--- src/rtl/coffee_defs.sv ---
// Shared drink codes, sequencer state encodings and brew recipes.
// The drink-selection stage imports the same package.
package coffee_defs;

    localparam logic [2:0] CODE_NONE       = 3'b000;
    localparam logic [2:0] CODE_ESPRESSO   = 3'b001;
    localparam logic [2:0] CODE_CAPPUCCINO = 3'b010;
    localparam logic [2:0] CODE_LATTE      = 3'b011;
    localparam logic [2:0] CODE_MOCHA      = 3'b100;

    // The phase states are consecutive so that "later phase" is a simple ordering.
    typedef enum logic [2:0] {
        ST_IDLE   = 3'd0,
        ST_WATER  = 3'd1,
        ST_COFFEE = 3'd2,
        ST_MILK   = 3'd3,
        ST_CHOC   = 3'd4,
        ST_DONE   = 3'd5,
        ST_ABORT  = 3'd6
    } brew_state_t;

    localparam logic [3:0] ESP_WATER  = 4'd2;
    localparam logic [3:0] ESP_COFFEE = 4'd3;
    localparam logic [3:0] ESP_MILK   = 4'd0;
    localparam logic [3:0] ESP_CHOC   = 4'd0;

    localparam logic [3:0] CAP_WATER  = 4'd2;
    localparam logic [3:0] CAP_COFFEE = 4'd2;
    localparam logic [3:0] CAP_MILK   = 4'd3;
    localparam logic [3:0] CAP_CHOC   = 4'd0;

    localparam logic [3:0] LAT_WATER  = 4'd2;
    localparam logic [3:0] LAT_COFFEE = 4'd1;
    localparam logic [3:0] LAT_MILK   = 4'd5;
    localparam logic [3:0] LAT_CHOC   = 4'd0;

    localparam logic [3:0] MOC_WATER  = 4'd2;
    localparam logic [3:0] MOC_COFFEE = 4'd2;
    localparam logic [3:0] MOC_MILK   = 4'd2;
    localparam logic [3:0] MOC_CHOC   = 4'd3;

    function automatic logic code_valid(input logic [2:0] code);
        return (code == CODE_ESPRESSO) || (code == CODE_CAPPUCCINO) ||
               (code == CODE_LATTE) || (code == CODE_MOCHA);
    endfunction

    function automatic logic [3:0] recipe_units(input logic [2:0] code, input brew_state_t phase);
        logic [3:0] w, c, m, h, result;
        w = 4'd0;
        c = 4'd0;
        m = 4'd0;
        h = 4'd0;
        case (code)
            CODE_ESPRESSO:   begin w = ESP_WATER; c = ESP_COFFEE; m = ESP_MILK; h = ESP_CHOC; end
            CODE_CAPPUCCINO: begin w = CAP_WATER; c = CAP_COFFEE; m = CAP_MILK; h = CAP_CHOC; end
            CODE_LATTE:      begin w = LAT_WATER; c = LAT_COFFEE; m = LAT_MILK; h = LAT_CHOC; end
            CODE_MOCHA:      begin w = MOC_WATER; c = MOC_COFFEE; m = MOC_MILK; h = MOC_CHOC; end
            default:         ;
        endcase
        case (phase)
            ST_WATER:  result = w;
            ST_COFFEE: result = c;
            ST_MILK:   result = m;
            ST_CHOC:   result = h;
            default:   result = 4'd0;
        endcase
        return result;
    endfunction

    // First phase after 'from' that has a nonzero duration; DONE when none remain.
    function automatic brew_state_t next_phase(input logic [2:0] code, input brew_state_t from);
        brew_state_t result;
        result = ST_DONE;
        if (from < ST_CHOC && recipe_units(code, ST_CHOC) != 4'd0)
            result = ST_CHOC;
        if (from < ST_MILK && recipe_units(code, ST_MILK) != 4'd0)
            result = ST_MILK;
        if (from < ST_COFFEE && recipe_units(code, ST_COFFEE) != 4'd0)
            result = ST_COFFEE;
        if (from < ST_WATER && recipe_units(code, ST_WATER) != 4'd0)
            result = ST_WATER;
        return result;
    endfunction

endpackage

--- src/rtl/unit_timer.sv ---
// Phase timer: prescaler dividing clk into recipe time units plus a 4-bit unit down-counter.
module unit_timer #(
    parameter int UNIT_CYCLES = 4,
    parameter int CNT_W       = 26
) (
    input  logic       clk,
    input  logic       rst,
    input  logic       load,
    input  logic [3:0] units,
    output logic       expire,
    output logic       zero
);

    localparam logic [CNT_W-1:0] PRESC_MAX = CNT_W'(UNIT_CYCLES - 1);

    logic [CNT_W-1:0] presc_reg;
    logic [3:0]       count_reg;
    logic             tick;

    assign tick   = (presc_reg == PRESC_MAX);
    // Expire fires on the tick that would take the count from 1 to 0.
    assign expire = tick && (count_reg == 4'd1);
    assign zero   = (count_reg == 4'd0);

    always_ff @(posedge clk) begin
        if (rst) begin
            presc_reg <= '0;
            count_reg <= 4'd0;
        end else if (load) begin
            presc_reg <= '0;
            count_reg <= units;
        end else if (count_reg != 4'd0) begin
            if (tick) begin
                presc_reg <= '0;
                count_reg <= count_reg - 4'd1;
            end else begin
                presc_reg <= presc_reg + CNT_W'(1);
            end
        end
    end

endmodule

--- src/rtl/brew_sequencer.sv ---
// Brew recipe sequencer: walks water/coffee/milk/chocolate phases for the latched drink code
// and drives one registered actuator enable per ingredient plus busy/done/aborted status.
module brew_sequencer
    import coffee_defs::*;
#(
    parameter int UNIT_CYCLES = 4,
    parameter int CNT_W       = 26
) (
    input  logic       clk,
    input  logic       rst,
    input  logic [2:0] c_type,
    input  logic       start,
    input  logic       cancel,
    output logic       water_en,
    output logic       coffee_en,
    output logic       milk_en,
    output logic       choc_en,
    output logic       busy,
    output logic       done,
    output logic       aborted
);

    brew_state_t state_reg, state_next;
    logic [2:0]  code_reg, code_next;
    logic        req_reg;
    logic [2:0]  code_in_reg;

    logic        timer_load;
    logic [3:0]  timer_units;
    logic        timer_expire;
    logic        timer_zero;

    logic [3:0]  phase_on_next;
    logic [3:0]  en_reg;
    logic        busy_reg;
    logic        done_reg;
    logic        aborted_reg;

    // A valid start request is captured together with its drink code; the FSM acts one edge later.
    always_ff @(posedge clk) begin
        if (rst) begin
            req_reg     <= 1'b0;
            code_in_reg <= CODE_NONE;
        end else begin
            req_reg     <= start && !cancel && code_valid(c_type);
            code_in_reg <= c_type;
        end
    end

    always_comb begin
        state_next = state_reg;
        code_next  = code_reg;
        case (state_reg)
            ST_IDLE: begin
                if (req_reg && !cancel) begin
                    code_next  = code_in_reg;
                    state_next = next_phase(code_in_reg, ST_IDLE);
                end
            end
            ST_WATER, ST_COFFEE, ST_MILK, ST_CHOC: begin
                if (cancel)
                    state_next = ST_ABORT;
                else if (timer_expire || timer_zero)
                    state_next = next_phase(code_reg, state_reg);
            end
            ST_DONE:  state_next = ST_IDLE;
            ST_ABORT: state_next = ST_IDLE;
            default:  state_next = ST_IDLE;
        endcase
    end

    assign timer_load  = (state_next != state_reg) &&
                         (state_next >= ST_WATER) && (state_next <= ST_CHOC);
    assign timer_units = recipe_units(code_next, state_next);

    unit_timer #(
        .UNIT_CYCLES(UNIT_CYCLES),
        .CNT_W      (CNT_W)
    ) u_timer (
        .clk   (clk),
        .rst   (rst),
        .load  (timer_load),
        .units (timer_units),
        .expire(timer_expire),
        .zero  (timer_zero)
    );

    // Bit gi tracks phase state ST_WATER+gi (water, coffee, milk, chocolate).
    generate
        for (genvar gi = 0; gi < 4; gi++) begin : g_phase
            assign phase_on_next[gi] = (state_next == brew_state_t'(3'(gi + 1)));
        end
    endgenerate

    always_ff @(posedge clk) begin
        if (rst) begin
            state_reg   <= ST_IDLE;
            code_reg    <= CODE_NONE;
            en_reg      <= 4'b0000;
            busy_reg    <= 1'b0;
            done_reg    <= 1'b0;
            aborted_reg <= 1'b0;
        end else begin
            state_reg   <= state_next;
            code_reg    <= code_next;
            en_reg      <= phase_on_next;
            busy_reg    <= |phase_on_next;
            done_reg    <= (state_next == ST_DONE);
            aborted_reg <= (state_next == ST_ABORT);
        end
    end

    assign water_en  = en_reg[0];
    assign coffee_en = en_reg[1];
    assign milk_en   = en_reg[2];
    assign choc_en   = en_reg[3];
    assign busy      = busy_reg;
    assign done      = done_reg;
    assign aborted   = aborted_reg;

endmodule

--- config.mk ---
export PLATFORM = ihp-sg13g2
export DESIGN_NAME = brew_sequencer
export DESIGN_NICKNAME = d
export VERILOG_FILES = /design/src/rtl/coffee_defs.sv /design/src/rtl/unit_timer.sv /design/src/rtl/brew_sequencer.sv
export SDC_FILE = /design/constraint.sdc
export NUM_CORES = 1
export LEC_CHECK = 0
export BUFFER_PORTS_ARGS = -buffer_cell sg13g2_buf_2
export CORE_ASPECT_RATIO = 0.7
export CORE_MARGIN = 20
export CORE_UTILIZATION = 65
export DETAILED_ROUTE_END_ITERATION = 12
export PLACE_DENSITY_LB_ADDON = 0.15
export SYNTH_ARGS = -nofsm -noshare
export SYNTH_HDL_FRONTEND = slang
export SYNTH_SLANG_ARGS = --single-unit
--- constraint.sdc ---
create_clock -name clk -period 6.16 [get_ports clk]
set_clock_uncertainty 0.2 [all_clocks]
set_input_delay 0.616 -clock clk [delete_from_list [all_inputs] [get_ports clk]]
set_output_delay 0.616 -clock clk [all_outputs]
set_load 0.005 [all_outputs]
--- ihp-sg13g2_excerpts/config.mk ---
# Some lines of ihp-sg13g2/config.mk
# The design's config.mk overrides what is set with ?=.
export DONT_USE_CELLS += \
sg13g2_lgcp_1 \
sg13g2_sighold \
sg13g2_slgcp_1 \
sg13g2_dfrbp_2
export MIN_ROUTING_LAYER    ?= Metal2
export MAX_ROUTING_LAYER    ?= Metal5
--- ihp-sg13g2_excerpts/tech.lef ---
# Some lines of ihp-sg13g2/lef/sg13g2_tech.lef
LAYER Metal2
  TYPE ROUTING ;
  DIRECTION VERTICAL ;
  PITCH 0.48 ;
  WIDTH 0.20 ;
END Metal2
LAYER Metal3
  TYPE ROUTING ;
  DIRECTION HORIZONTAL ;
  PITCH 0.42 ;
  WIDTH 0.20 ;
END Metal3
LAYER Metal4
  TYPE ROUTING ;
  DIRECTION VERTICAL ;
  PITCH 0.48 ;
  WIDTH 0.20 ;
END Metal4
LAYER Metal5
  TYPE ROUTING ;
  DIRECTION HORIZONTAL ;
  PITCH 0.42 ;
  WIDTH 0.20 ;
END Metal5
# Some lines of ihp-sg13g2/lef/sg13g2_stdcell.lef
SITE CoreSite
  CLASS CORE ;
  SIZE 0.48 BY 3.78 ;
END CoreSite
--- ihp-sg13g2_excerpts/setRC.tcl ---
# Some lines of ihp-sg13g2/setRC.tcl
# Resistance in kohm and capacitance in pF, per um of wire. Final timing uses extracted values instead.
set_layer_rc -layer Metal2 -resistance 2.53519E-03 -capacitance 1.69121E-04
set_layer_rc -layer Metal3 -resistance 1.54329E-03 -capacitance 1.82832E-04
set_layer_rc -layer Metal4 -resistance 6.31424E-04 -capacitance 1.66454E-04
set_layer_rc -layer Metal5 -resistance 6.84051E-04 -capacitance 8.57431E-05
set_wire_rc -signal -resistance 2.07259E-03 -capacitance 1.73072E-04
set_wire_rc -clock -resistance 2.48603E-03 -capacitance 1.44812E-04
--- ihp-sg13g2_excerpts/cells.lib ---
/* An excerpt, not the whole library; the values are those that the flow read. Cells: for some kinds
   of gate, the type with the most instances after synthesis (run 1). Some cells of the worst setup
   path after synthesis (run 1) are included. Some of that path's arcs have their delay table, with
   only the index points near the path's slews and loads. Where several tables fit an arc's edges,
   the slowest sets its delay; tables that set no delay on this path are left out. Everything else
   is left out. */
/* ihp-sg13g2/lib/sg13g2_stdcell_typ_1p20V_25C.lib */
library (sg13g2_stdcell_typ_1p20V_25C) {
  delay_model : table_lookup;
  capacitive_load_unit (1,pf);
  leakage_power_unit : "1pW";
  time_unit : "1ns";
  voltage_unit : "1V";
  nom_temperature : 25;
  nom_voltage : 1.2;
  operating_conditions (sg13g2_stdcell_typ_1p20V_25C) {
    process : 1;
    temperature : 25;
    voltage : 1.2;
  }
  lu_table_template (TIMING_DELAY_7x7ds1) {
    variable_1 : input_net_transition;
    variable_2 : total_output_net_capacitance;
  }
  cell (sg13g2_a221oi_1) {
    area : 14.5152;
    pin (Y) {
      direction : "output";
      function : "!((A1*A2)+(B1*B2)+C1)";
      timing () {
        related_pin : "C1";
        timing_sense : negative_unate;
        timing_type : combinational;
        when : "(!A1 * !A2 * B1 * !B2)";
        cell_rise (TIMING_DELAY_7x7ds1) {
          index_1 ("0.0186, 0.0966");
          index_2 ("0.001, 0.0234");
          values ( \
            "0.0608354, 0.227885", \
            "0.0892334, 0.26018" \
          );
        }
      }
    }
    pin (A1) {
      direction : "input";
      capacitance : 0.00296655;
      rise_capacitance : 0.00294125;
      fall_capacitance : 0.00299185;
    }
    pin (A2) {
      direction : "input";
      capacitance : 0.00300247;
      rise_capacitance : 0.00305076;
      fall_capacitance : 0.00295419;
    }
    pin (B1) {
      direction : "input";
      capacitance : 0.00292453;
      rise_capacitance : 0.00291621;
      fall_capacitance : 0.00293285;
    }
    pin (B2) {
      direction : "input";
      capacitance : 0.00302059;
      rise_capacitance : 0.00308525;
      fall_capacitance : 0.00295594;
    }
    pin (C1) {
      direction : "input";
      capacitance : 0.0028559;
      rise_capacitance : 0.00293337;
      fall_capacitance : 0.00277843;
    }
  }
  cell (sg13g2_and2_1) {
    area : 9.072;
    cell_leakage_power : 137.61;
    pin (X) {
      direction : "output";
      function : "(A*B)";
    }
    pin (A) {
      direction : "input";
      capacitance : 0.00254256;
      rise_capacitance : 0.00254437;
      fall_capacitance : 0.00254074;
    }
    pin (B) {
      direction : "input";
      capacitance : 0.00253612;
      rise_capacitance : 0.0025895;
      fall_capacitance : 0.00248274;
    }
  }
  cell (sg13g2_buf_4) {
    area : 14.5152;
    pin (X) {
      direction : "output";
      function : "A";
      timing () {
        related_pin : "A";
        timing_sense : positive_unate;
        timing_type : combinational;
        cell_fall (TIMING_DELAY_7x7ds1) {
          index_1 ("0.0186, 0.0966, 0.174");
          index_2 ("0.001, 0.0936");
          values ( \
            "0.0624446, 0.126646", \
            "0.0998451, 0.165055", \
            "0.124525, 0.191821" \
          );
        }
      }
    }
    pin (A) {
      direction : "input";
      capacitance : 0.00370215;
      rise_capacitance : 0.0038592;
      fall_capacitance : 0.00354511;
    }
  }
  cell (sg13g2_dfrbpq_1) {
    area : 48.9888;
    cell_leakage_power : 510.516;
    pin (Q) {
      direction : "output";
      function : "IQ";
    }
    pin (CLK) {
      direction : "input";
      capacitance : 0.00276968;
      rise_capacitance : 0.00296935;
      fall_capacitance : 0.00253673;
    }
    pin (D) {
      direction : "input";
      capacitance : 0.00141962;
      rise_capacitance : 0.00140953;
      fall_capacitance : 0.00142972;
    }
    pin (RESET_B) {
      direction : "input";
      capacitance : 0.00508666;
      rise_capacitance : 0.00509659;
      fall_capacitance : 0.00507838;
    }
    ff (IQ,IQN) {
      clear : "RESET_B'";
      clocked_on : "CLK";
      next_state : "D";
    }
  }
  cell (sg13g2_nor2_1) {
    area : 7.2576;
    cell_leakage_power : 82.9235;
    pin (Y) {
      direction : "output";
      function : "!(A+B)";
    }
    pin (A) {
      direction : "input";
      capacitance : 0.00304068;
      rise_capacitance : 0.00301218;
      fall_capacitance : 0.00306918;
    }
    pin (B) {
      direction : "input";
      capacitance : 0.00291906;
      rise_capacitance : 0.00299277;
      fall_capacitance : 0.00284534;
    }
  }
  cell (sg13g2_o21ai_1) {
    area : 9.072;
    pin (Y) {
      direction : "output";
      function : "!((A1+A2)*B1)";
      timing () {
        related_pin : "A2";
        timing_sense : negative_unate;
        timing_type : combinational;
        cell_rise (TIMING_DELAY_7x7ds1) {
          index_1 ("0.0186, 0.0966");
          index_2 ("0.001, 0.0234");
          values ( \
            "0.0584838, 0.216364", \
            "0.0878974, 0.251992" \
          );
        }
      }
    }
    pin (A1) {
      direction : "input";
      capacitance : 0.00337155;
      rise_capacitance : 0.00346418;
      fall_capacitance : 0.00327892;
    }
    pin (A2) {
      direction : "input";
      capacitance : 0.0033406;
      rise_capacitance : 0.00352754;
      fall_capacitance : 0.00315366;
    }
    pin (B1) {
      direction : "input";
      capacitance : 0.00320963;
      rise_capacitance : 0.00329962;
      fall_capacitance : 0.00311964;
    }
  }
  cell (sg13g2_or2_1) {
    area : 9.072;
    pin (X) {
      direction : "output";
      function : "(A+B)";
      timing () {
        related_pin : "B";
        timing_sense : positive_unate;
        timing_type : combinational;
        cell_rise (TIMING_DELAY_7x7ds1) {
          index_1 ("0.174, 0.3294");
          index_2 ("0.001, 0.0234");
          values ( \
            "0.107793, 0.174958", \
            "0.137422, 0.208057" \
          );
        }
      }
    }
    pin (A) {
      direction : "input";
      capacitance : 0.00246875;
      rise_capacitance : 0.0024593;
      fall_capacitance : 0.00247819;
    }
    pin (B) {
      direction : "input";
      capacitance : 0.00229712;
      rise_capacitance : 0.00234896;
      fall_capacitance : 0.00224527;
    }
  }
  cell (sg13g2_xnor2_1) {
    area : 14.5152;
    cell_leakage_power : 194.767;
    pin (Y) {
      direction : "output";
      function : "!(A^B)";
    }
    pin (A) {
      direction : "input";
      capacitance : 0.00562179;
      rise_capacitance : 0.00565498;
      fall_capacitance : 0.0055886;
    }
    pin (B) {
      direction : "input";
      capacitance : 0.00508831;
      rise_capacitance : 0.00510961;
      fall_capacitance : 0.00506701;
    }
  }
}
### Use of the excerpt's cells after synthesis (run 1)

Cells by type:

| library cell | number | area of all instances (um^2) |
|---|---|---|
| dfrbpq_1 | 47 | 2302.5 |
| nor2_1 | 22 | 159.7 |
| xnor2_1 | 15 | 217.7 |
| and2_1 | 15 | 136.1 |
| a221oi_1 | 8 | 116.1 |
| o21ai_1 | 5 | 45.4 |
| or2_1 | 5 | 45.4 |
| buf_4 | 1 | 14.5 |
| other types (26) | 161 | 1781.7 |
| total | 279 | 4819.0 |

### Worst setup path after synthesis (run 1), arc by arc

OpenSTA, ideal clock, no wires.

| launch | value |
|---|---|
| path kind | in2reg |
| arrival at the input port | 0.6160 ns |

Arcs:

| library cell | pins | edges | slew at the input (ns) | load capacitance (pF) | arc delay (ns) |
|---|---|---|---|---|---|
| inv_1 | A -> Y | fall -> rise | 0.0000 | 0.0059 | 0.0289 |
| nand2_1 | A -> Y | rise -> fall | 0.0285 | 0.0050 | 0.0502 |
| a221oi_1 | C1 -> Y | fall -> rise | 0.0656 | 0.0030 | 0.0935 |
| a221oi_1 | A2 -> Y | rise -> fall | 0.1092 | 0.0036 | 0.1043 |
| buf_4 | A -> X | fall -> fall | 0.0769 | 0.0282 | 0.1094 |
| a221oi_1 | C1 -> Y | fall -> rise | 0.0378 | 0.0062 | 0.1070 |
| a22oi_1 | A2 -> Y | rise -> fall | 0.1472 | 0.0032 | 0.1026 |
| o21ai_1 | A2 -> Y | fall -> rise | 0.0596 | 0.0181 | 0.1967 |
| or2_1 | B -> X | rise -> rise | 0.2138 | 0.0087 | 0.1388 |
| buf_8 | A -> X | rise -> rise | 0.0512 | 0.0556 | 0.0932 |
| buf_16 | A -> X | rise -> rise | 0.0420 | 0.0576 | 0.0785 |
| nor2_2 | A -> Y | rise -> fall | 0.0292 | 0.0014 | 0.0276 |

| end of the path | value |
|---|---|
| data arrival time | 1.7468 ns |
| data required time | 5.8395 ns |
| slack | 4.0927 ns |

==> results.json, run 1 <==
{
  "run_status": "finished clean",
  "r2r_start": "u_timer.presc_reg[16]",
  "synth_top_area_share_pct": 47.8,
  "power_mw": 0.722,
  "fin_cells": 348,
  "routed_wl_microns": 7010,
  "wl_metal3_microns": 3540,
  "place_congestion": 0.482,
  "grt_pass1_wl_microns": 12100,
  "start_util_pct": 69.0,
  "postSynthCellCount": 279,
  "first_pass_iters": 4,
  "cts_tree": "built",
  "die_area_sq_um": 16000,
  "final_cell_mix": "47 x dfrbpq_1, 47 x tiehi, 22 x nor2_1",
  "worst_setup_path_start_kind": "flip-flop",
  "path_cells": "nor4_1, nand3_1, o21ai_1, a22oi_1, a21oi_1, buf_1, a22oi_1, o21ai_1, or2_1, buf_1, buf_1, nor2_2",
  "insertion_delay_ps": 240,
  "largest_reg_flops": 26,
  "power.share.clock_pct": 16.5,
  "die_h_microns": 112,
  "pre_cts_slack_ps": 3250,
  "yosysUniqueCellTypes": 34,
  "cpMostUsedCell": "buf_1",
  "placementRows": 18,
  "postLayoutCoreUtil_pct": 75.9,
  "track_usage_pct": 6.69,
  "post_cts_resize_count": 0,
  "intPower_mw": 0.549,
  "hold_violations": 0,
  "cts_setup_buffers": 0,
  "seq_area_frac_synth_pct": 47.8,
  "cts_buffers": 9,
  "netSwitchingPower_mw": 0.173,
  "min_path_cells": 2,
  "grt_pass1_vias": 2105,
  "core_area_sq_um": 6990,
  "path_max_fanout": 8,
  "min_from": "u_timer.count_reg[3]",
  "place_inst": 338,
  "yosysTopAreaCell": "dfrbpq_1",
  "metal2_length_microns": 3340,
  "holdBufCountCts": 0,
  "fmax_mhz": 342,
  "layout-drive-gt1-share_pct": 13.2,
  "cp.required_ps": 6070,
  "setup_viol": 0,
  "slew-limit-headroom_pct": 83.1,
  "n_antenna_cell": 0,
  "clock-sinks": 47,
  "switching_share_pct": 23.9,
  "first_iter_violations": 69,
  "port_buffers": 13,
  "powerDensity_nw_per_um2": 136,
  "synthFlopType": "dfrbpq_1",
  "die_x_microns": 143,
  "fin_setup_tns_ps": 0,
  "p_seq_share_pct": 61.9,
  "combPwrFrac_pct": 21.6,
  "synth.top_cells.by_area": "dfrbpq_1 48%, xnor2_1 4.5%, xor2_1 4.5%, nor2_2 4.3%, nor2_1 3.3%",
  "worst_hold_path_type": "flip-flop to flip-flop",
  "post_drt_wl_per_cell_microns": 20.1,
  "final_nets": 356,
  "grt_max_degree": 9,
  "cts_buffer_depth": 2,
  "route.metal4.wl_microns": 136,
  "area_delta_synth_final_pct": 10.1,
  "min_period_ps": 2930,
  "setup_slack_ps": 3230,
  "worstMarginPinSlew_ps": 423,
  "rrSetupSlack_ps": 3230,
  "maxCapViolCount": 0,
  "holdPathEnd": "u_timer.count_reg[3]",
  "rsz0062_at_grt": "false",
  "finalCritPeriodShare_pct": 47.5,
  "critPathSlowestCell": "o21ai_1",
  "drv_fanout": 0,
  "crit_start": "u_timer.presc_reg[16]",
  "dp.final_hpwl_microns": 5460,
  "cts_root_buf": "buf_4",
  "ios": 14,
  "ant_nets": 0,
  "yosys_register_bits": 47,
  "grt.overflow.total": 0,
  "vias": 1984,
  "drc": 0,
  "slew_viol_final": 0,
  "htreeDepth": 3,
  "antenna_found_initial": 0,
  "syn_area_sq_um": 4820,
  "reg2reg_depth": 12,
  "critPathArrivalTime_ps": 2840,
  "cp_slowest_stage_delay_ps": 340,
  "r2r-end": "u_timer.presc_reg[21]",
  "leakagePower_nw": 130,
  "synth_warnings": 1,
  "via_per_inst": 5.70,
  "worstSetupPathType": "flip-flop to flip-flop",
  "taps": 0,
  "clk_pin_slew_ps": 50,
  "synth.avg_cell_area_sq_um": 17.3,
  "endpoint_kind": "flip-flop",
  "ir_drop_uv": 1050
}
[cell type report]
class / instances / area (sq um)
clock buffer: 9 / 131
clock inverter: 1 / 5.44
fill: 306 / 1690
inverter: 13 / 70.8
multi-input combinational: 208 / 2260
sequential: 47 / 2300
tie: 47 / 341
timing repair buffer: 23 / 191
[power by group through the flow]
stage / Clock, mW / Sequential (mW) / Combinational, mW
floorplan: 0 / 0.448 / 0.161
global placement: 0 / 0.452 / 0.150
detailed placement: 0 / 0.453 / 0.152
CTS: 0.124 / 0.447 / 0.153
global route: 0.136 / 0.448 / 0.175
finish: 0.119 / 0.447 / 0.156
[per-layer routing]
| metal | GRT usage, % | up-vias | part of all wire [%] |
|---|---|---|---|
| Metal2 | 14.9 | 864 | 48 |
| Metal4 | 0 | 0 | 1.9 |
| Metal5 | 0 | - | 0 |
| Metal3 | 12.2 | 34 | 50 |
| Metal1 | - | 1086 | - |
[critical path: cells and delay by family (launching register included)]
family	cells	cell delay [ps]
DFF	1	210
buffers and inverters	3	650
and+or+nand+nor	4	670
AOI/OAI and AO/OA	5	1050
[synth_stat cells, types with 6 or more instances]
| library cell | n |
|---|---|
| nand3_1 | 12 |
| nor2_2 | 19 |
| nand2_1 | 13 |
| nand4_1 | 7 |
| and2_1 | 15 |
| a221oi_1 | 8 |
| a21o_1 | 6 |
| nor4_1 | 6 |
| nor3_1 | 12 |
| inv_1 | 13 |
| xor2_1 | 15 |
| nor2_1 | 22 |
| a21oi_1 | 11 |
| dfrbpq_1 | 47 |
| nor2b_1 | 8 |
| xnor2_1 | 15 |
[per-stage QoR]
stage	area, sq um	hold slack, ps
2_1_floorplan	5150	70.6
3_3_place_gp	5170	89.6
3_5_place_dp	5170	94.8
4_1_cts	5300	108
5_1_grt	5300	117
6_report	5300	110
[worst max-delay path by stage]
| stage | endpoint | slack (ps) | depth (start not counted) |
|---|---|---|---|
| after floorplan | u_timer.presc_reg[12] | 4090 | 12 |
| after global placement | u_timer.presc_reg[19] | 3350 | 12 |
| after detailed placement | u_timer.presc_reg[21] | 3250 | 12 |
| after CTS | u_timer.presc_reg[19] | 3230 | 12 |
| after global routing | u_timer.presc_reg[19] | 2940 | 12 |
| final | u_timer.presc_reg[21] | 3230 | 12 |
[cells by family after synthesis]
group,synth area share (%)
AO/OA/AOI/OAI,7.45
buffers and inverters,5.12
multiplexers,1.88
XOR/XNOR,9.04
other,0.151
AND/OR/NAND/NOR,28.6
flip-flops,47.8
(Power assumes the default switching activity.)
==> run 2: changes to the inputs <==
- CORE_UTILIZATION: 65 -> 61
- clock period: 6.16 -> 2.9 ns (I/O delays scaled with it)
==> run 2 against run 1 <==
Effect of this change:
- non-clock buffer count rose by 7
- clock-buffer cell count is the same
- largest cell class unchanged
- critical path depth shrank 2
- die area rose by 4.4%
- combinational power is 120% higher
- cell count rose by 2.0%
- critical endpoint unchanged
==> results.json, run 2 (synthesized netlist as in run 1, its figures left out) <==
{
  "run_status": "finished clean",
  "via_per_inst": 5.67,
  "rsz0062_at_grt": "false",
  "min_period_ps": 2600,
  "insertion_delay_ps": 230,
  "place_congestion": 0.483,
  "setup_viol": 0,
  "die_x_microns": 146,
  "antenna_found_initial": 0,
  "fin_setup_tns_ps": 0,
  "fmax_mhz": 385,
  "n_antenna_cell": 0,
  "setup_slack_ps": 304,
  "taps": 0,
  "hold_violations": 0,
  "reg2reg_depth": 10,
  "r2r_start": "u_timer.presc_reg[9]",
  "maxCapViolCount": 0,
  "worstSetupPathType": "flip-flop to flip-flop",
  "core_area_sq_um": 7190,
  "cts_setup_buffers": 0,
  "cp.required_ps": 2810,
  "dp.final_hpwl_microns": 5510,
  "power_mw": 1.55,
  "worst_setup_path_start_kind": "flip-flop",
  "first_iter_violations": 152,
  "cts_tree": "built",
  "finalCritPeriodShare_pct": 89.5,
  "start_util_pct": 67.1,
  "grt.overflow.total": 0,
  "holdWs_ps": 24.3,
  "final_nets": 363,
  "die_area_sq_um": 16700,
  "drv_fanout": 0,
  "largest_reg_flops": 26,
  "drc": 0,
  "path_cells": "nor4_2, nand4_1, o21ai_1, a22oi_1, a21oi_1, a22oi_1, o21ai_1, or2_1, buf_1, nor2_2",
  "clock-sinks": 47,
  "post_drt_wl_per_cell_microns": 20.3,
  "clk_pin_slew_ps": 50,
  "critPathArrivalTime_ps": 2500,
  "worst_hold_path_type": "input port to flip-flop",
  "vias": 2014,
  "grt_max_degree": 9,
  "cts_buffers": 9,
  "htreeDepth": 3,
  "placementRows": 18,
  "r2r-end": "u_timer.presc_reg[21]",
  "holdBufCountCts": 1,
  "min_from": "c_type[2]",
  "first_pass_iters": 4,
  "critPathSlowestCell": "o21ai_1",
  "endpoint_kind": "flip-flop",
  "leakagePower_nw": 136,
  "grt_pass1_vias": 2103,
  "track_usage_pct": 6.46,
  "worstMarginPinSlew_ps": 454,
  "cts_buffer_depth": 2,
  "ios": 14,
  "rrSetupSlack_ps": 300,
  "grt_pass1_wl_microns": 12100,
  "ir_drop_uv": 3200,
  "holdPathEnd": "code_in_reg[2]",
  "routed_wl_microns": 7190,
  "min_path_cells": 2,
  "area_delta_synth_final_pct": 12.0,
  "port_buffers": 13,
  "post_cts_resize_count": 0,
  "slew-limit-headroom_pct": 81.9,
  "die_h_microns": 114,
  "slew_viol_final": 0,
  "ant_nets": 0,
  "cts_root_buf": "buf_4",
  "powerDensity_nw_per_um2": 286,
  "postLayoutCoreUtil_pct": 75.2,
  "final_cell_mix": "47 x dfrbpq_1, 47 x tiehi, 22 x nor2_1",
  "cp_slowest_stage_delay_ps": 340,
  "pre_cts_slack_ps": 357,
  "path_max_fanout": 8,
  "layout-drive-gt1-share_pct": 13.0
}
run 2: cell types whose count changed in the layout (fill, tap and decap cells not counted):
| cell | before | now |
|---|---|---|
| dlygate4sd3_1 | 0 | 5 |
| buf_1 | 10 | 12 |
run 2: area by class of cell:
type | count | area, sq um
Inverter | 13 | 70.8
Multi-Input combinational cell | 208 | 2260
Tie cell | 47 | 341
Fill cell | 332 | 1790
Timing Repair Buffer | 30 | 287
Clock buffer | 9 | 131
Sequential cell | 47 | 2300
Clock inverter | 1 | 5.44
run 2: worst max-delay path by stage:
stage	start	endpoint	slack, ps	depth (start not counted)
floorplan	u_timer.presc_reg[8]	u_timer.presc_reg[12]	950	13
global placement	u_timer.presc_reg[12]	u_timer.presc_reg[5]	480	10
detailed placement	u_timer.presc_reg[2]	u_timer.presc_reg[21]	360	10
CTS	u_timer.presc_reg[16]	u_timer.presc_reg[21]	340	10
global route	u_timer.presc_reg[8]	u_timer.presc_reg[6]	110	10
finish	u_timer.presc_reg[9]	u_timer.presc_reg[21]	300	10
run 2: stage by stage:
stage               std cells  cell area (sq um)
finish                    355               5400
CTS                       351               5330
floorplan                 325               5150
global placement          340               5180
detailed placement        340               5180
global route              355               5400
run 2: power breakdown:
group | internal (mW) | total, mW | switching, mW
clock | 0.115 | 0.249 | 0.134
sequential | 0.930 | 0.948 | 0.0181
combinational | 0.129 | 0.348 | 0.219
run 2: per-layer routing:
metal | vias up | global-route usage [%] | wire, microns
Metal1 | 1100 | - | -
Metal2 | 863 | 15.6 | 3510
Metal3 | 51 | 10.9 | 3430
Metal4 | 0 | 0.116 | 250
Metal5 | - | 0 | 0
run 2: worst max-delay path, delay by kind of cell (launching register included):
kind                   cells  cell delay, ps
AOI/OAI and AO/OA          5            1160
and+or+nand+nor            4             610
buffers and inverters      1             250
DFF                        1             240
==> run 3: changes to the inputs <==
- RECOVER_POWER: unset -> 100
==> run 3 against run 2 <==
Effect of this change:
- largest power group unchanged
- die area is the same
- cell area shrank 1.2%
- critical path depth stayed put
- flip-flop and latch count is the same
- worst hold slack improved by 0.50 ps
- sequential share of layout area up 0.52 points
- register-to-register slack improved by 30 ps
- fmax increased by 1.2%
- non-clock buffer count is the same
- clock power hardly changed
- sequential power about the same
==> results.json, run 3 (synthesized netlist as in run 1, its figures left out) <==
{
  "cts_setup_buffers": 0,
  "largest_reg_flops": 26,
  "r2r-end": "u_timer.presc_reg[21]",
  "drc": 0,
  "die_x_microns": 146,
  "ios": 14,
  "slew_viol_final": 0,
  "grt_max_degree": 9,
  "clock-sinks": 47,
  "critPathArrivalTime_ps": 2470,
  "metal3_usage_pct": 10.9,
  "rsz0062_at_grt": "false",
  "antenna_found_initial": 0,
  "use_metal4_pct": 0.116,
  "worstMarginPinSlew_ps": 460,
  "placementRows": 18,
  "power.share.clock_pct": 16.3,
  "min_from": "c_type[2]",
  "cp.required_ps": 2800,
  "ir_drop_uv": 3190,
  "port_buffers": 13,
  "cp_slowest_stage_delay_ps": 340,
  "grt_util_metal2_pct": 15.6,
  "endpoint_kind": "flip-flop",
  "switching_share_pct": 23.6,
  "first_iter_violations": 122,
  "hold_violations": 0,
  "drv_fanout": 0,
  "min_path_cells": 2,
  "fin_setup_tns_ps": 0,
  "grt.overflow.total": 0,
  "die_area_sq_um": 16700,
  "first_pass_iters": 4,
  "clk_pin_slew_ps": 50,
  "reg2reg_depth": 10,
  "combPwrFrac_pct": 21.9,
  "n_antenna_cell": 0,
  "cts_tree": "built",
  "routed_wl_microns": 7200,
  "maxCapViolCount": 0,
  "path_max_fanout": 8,
  "via_per_inst": 5.67,
  "intPower_mw": 1.17,
  "start_util_pct": 67.1,
  "netSwitchingPower_mw": 0.362,
  "path_cells": "nor4_1, nand4_1, o21ai_1, a22oi_1, a21oi_1, a22oi_1, o21ai_1, or2_1, buf_1, nor2_1",
  "cts_root_buf": "buf_4",
  "post_drt_wl_per_cell_microns": 20.3,
  "critPathSlowestCell": "o21ai_1",
  "power_mw": 1.53,
  "layout-drive-gt1-share_pct": 7.32,
  "cts_buffer_depth": 2,
  "htreeDepth": 3,
  "leakagePower_nw": 136,
  "final_cell_mix": "47 x dfrbpq_1, 47 x tiehi, 33 x nor2_1",
  "powerDensity_nw_per_um2": 287,
  "cts_buffers": 9,
  "dp.final_hpwl_microns": 5510,
  "grt_pass1_vias": 2103,
  "worst_setup_path_start_kind": "flip-flop",
  "r2r_start": "u_timer.presc_reg[12]",
  "finalCritPeriodShare_pct": 88.4,
  "final_nets": 363,
  "ant_nets": 0,
  "area_delta_synth_final_pct": 10.7,
  "core_area_sq_um": 7190,
  "run_status": "finished clean",
  "min_period_ps": 2560,
  "vias": 2014,
  "place_congestion": 0.483,
  "track_usage_pct": 6.46,
  "holdPathEnd": "code_in_reg[2]",
  "worst-path-buf-inv": 1,
  "rrSetupSlack_ps": 340,
  "cp_top_family": "compound AO/OA/AOI/OAI gates",
  "taps": 0,
  "setup_viol": 0,
  "p_seq_share_pct": 61.8,
  "grt_pass1_wl_microns": 12100,
  "die_h_microns": 114,
  "worstSetupPathType": "flip-flop to flip-flop",
  "busiest_layer": "Metal2",
  "slew-limit-headroom_pct": 81.7,
  "fmax_mhz": 390,
  "insertion_delay_ps": 230,
  "worst_hold_path_type": "input port to flip-flop"
}
-- run 3: stage by stage --
stage                     area (sq um)  worst slack (ps)  utilization, %  instances  hold slack, ps
after CTS                         5330               338            74.2        351           0.862
final                             5330               336            74.2        355            24.8
after global placement            5180               476            72.1        340            86.6
after floorplan                   5150               947               -        325            70.6
after global routing              5330              94.4            74.2        355            4.99
after detailed placement          5180               357            72.1        340            95.2
-- run 3: per-layer routing --
| layer | vias to the layer above | wire (microns) |
|---|---|---|
| Metal2 | 876 | 3550 |
| Metal4 | 0 | 196 |
| Metal3 | 37 | 3450 |
| Metal5 | - | 0 |
| Metal1 | 1101 | - |
-- run 3: area by class of cell --
| cell class | count | area (sq um) |
|---|---|---|
| tie | 47 | 341 |
| clock buffer | 9 | 131 |
| fill | 345 | 1850 |
| timing repair buffer | 30 | 272 |
| clock inverter | 1 | 5.44 |
| multi-input combinational | 208 | 2210 |
| inverter | 13 | 70.8 |
| sequential | 47 | 2300 |
-- run 3: what timing repair did --
action,in CTS,in global routing
hold buffers,1,4
gates resized for setup,0,0
hold endpoints to repair,1,3
-- run 3: worst max-delay path by stage --
| stage | slack [ps] | cells past startpoint | to | startpoint |
|---|---|---|---|---|
| after CTS | 340 | 10 | u_timer.presc_reg[21] | u_timer.presc_reg[16] |
| final | 340 | 10 | u_timer.presc_reg[21] | u_timer.presc_reg[12] |
| after global placement | 480 | 10 | u_timer.presc_reg[5] | u_timer.presc_reg[12] |
| after floorplan | 950 | 13 | u_timer.presc_reg[12] | u_timer.presc_reg[8] |
| after global routing | 90 | 10 | u_timer.presc_reg[21] | u_timer.presc_reg[8] |
| after detailed placement | 360 | 10 | u_timer.presc_reg[21] | u_timer.presc_reg[2] |
-- run 3: worst register-to-register path: cells and delay by family (launching register included) --
kind,cells,stage delay [ps]
AO/OA/AOI/OAI,5,1150
buffers and inverters,1,220
flip-flops,1,240
AND/OR/NAND/NOR,4,620
-- run 3: power groups by stage --
stage / clock (mW) / sequential (mW) / combinational [mW]
2_1_floorplan: 0 / 0.952 / 0.343
6_report: 0.249 / 0.948 / 0.336
3_3_place_gp: 0 / 0.959 / 0.337
4_1_cts: 0.257 / 0.948 / 0.344
3_5_place_dp: 0 / 0.959 / 0.340
5_1_grt: 0.278 / 0.951 / 0.379
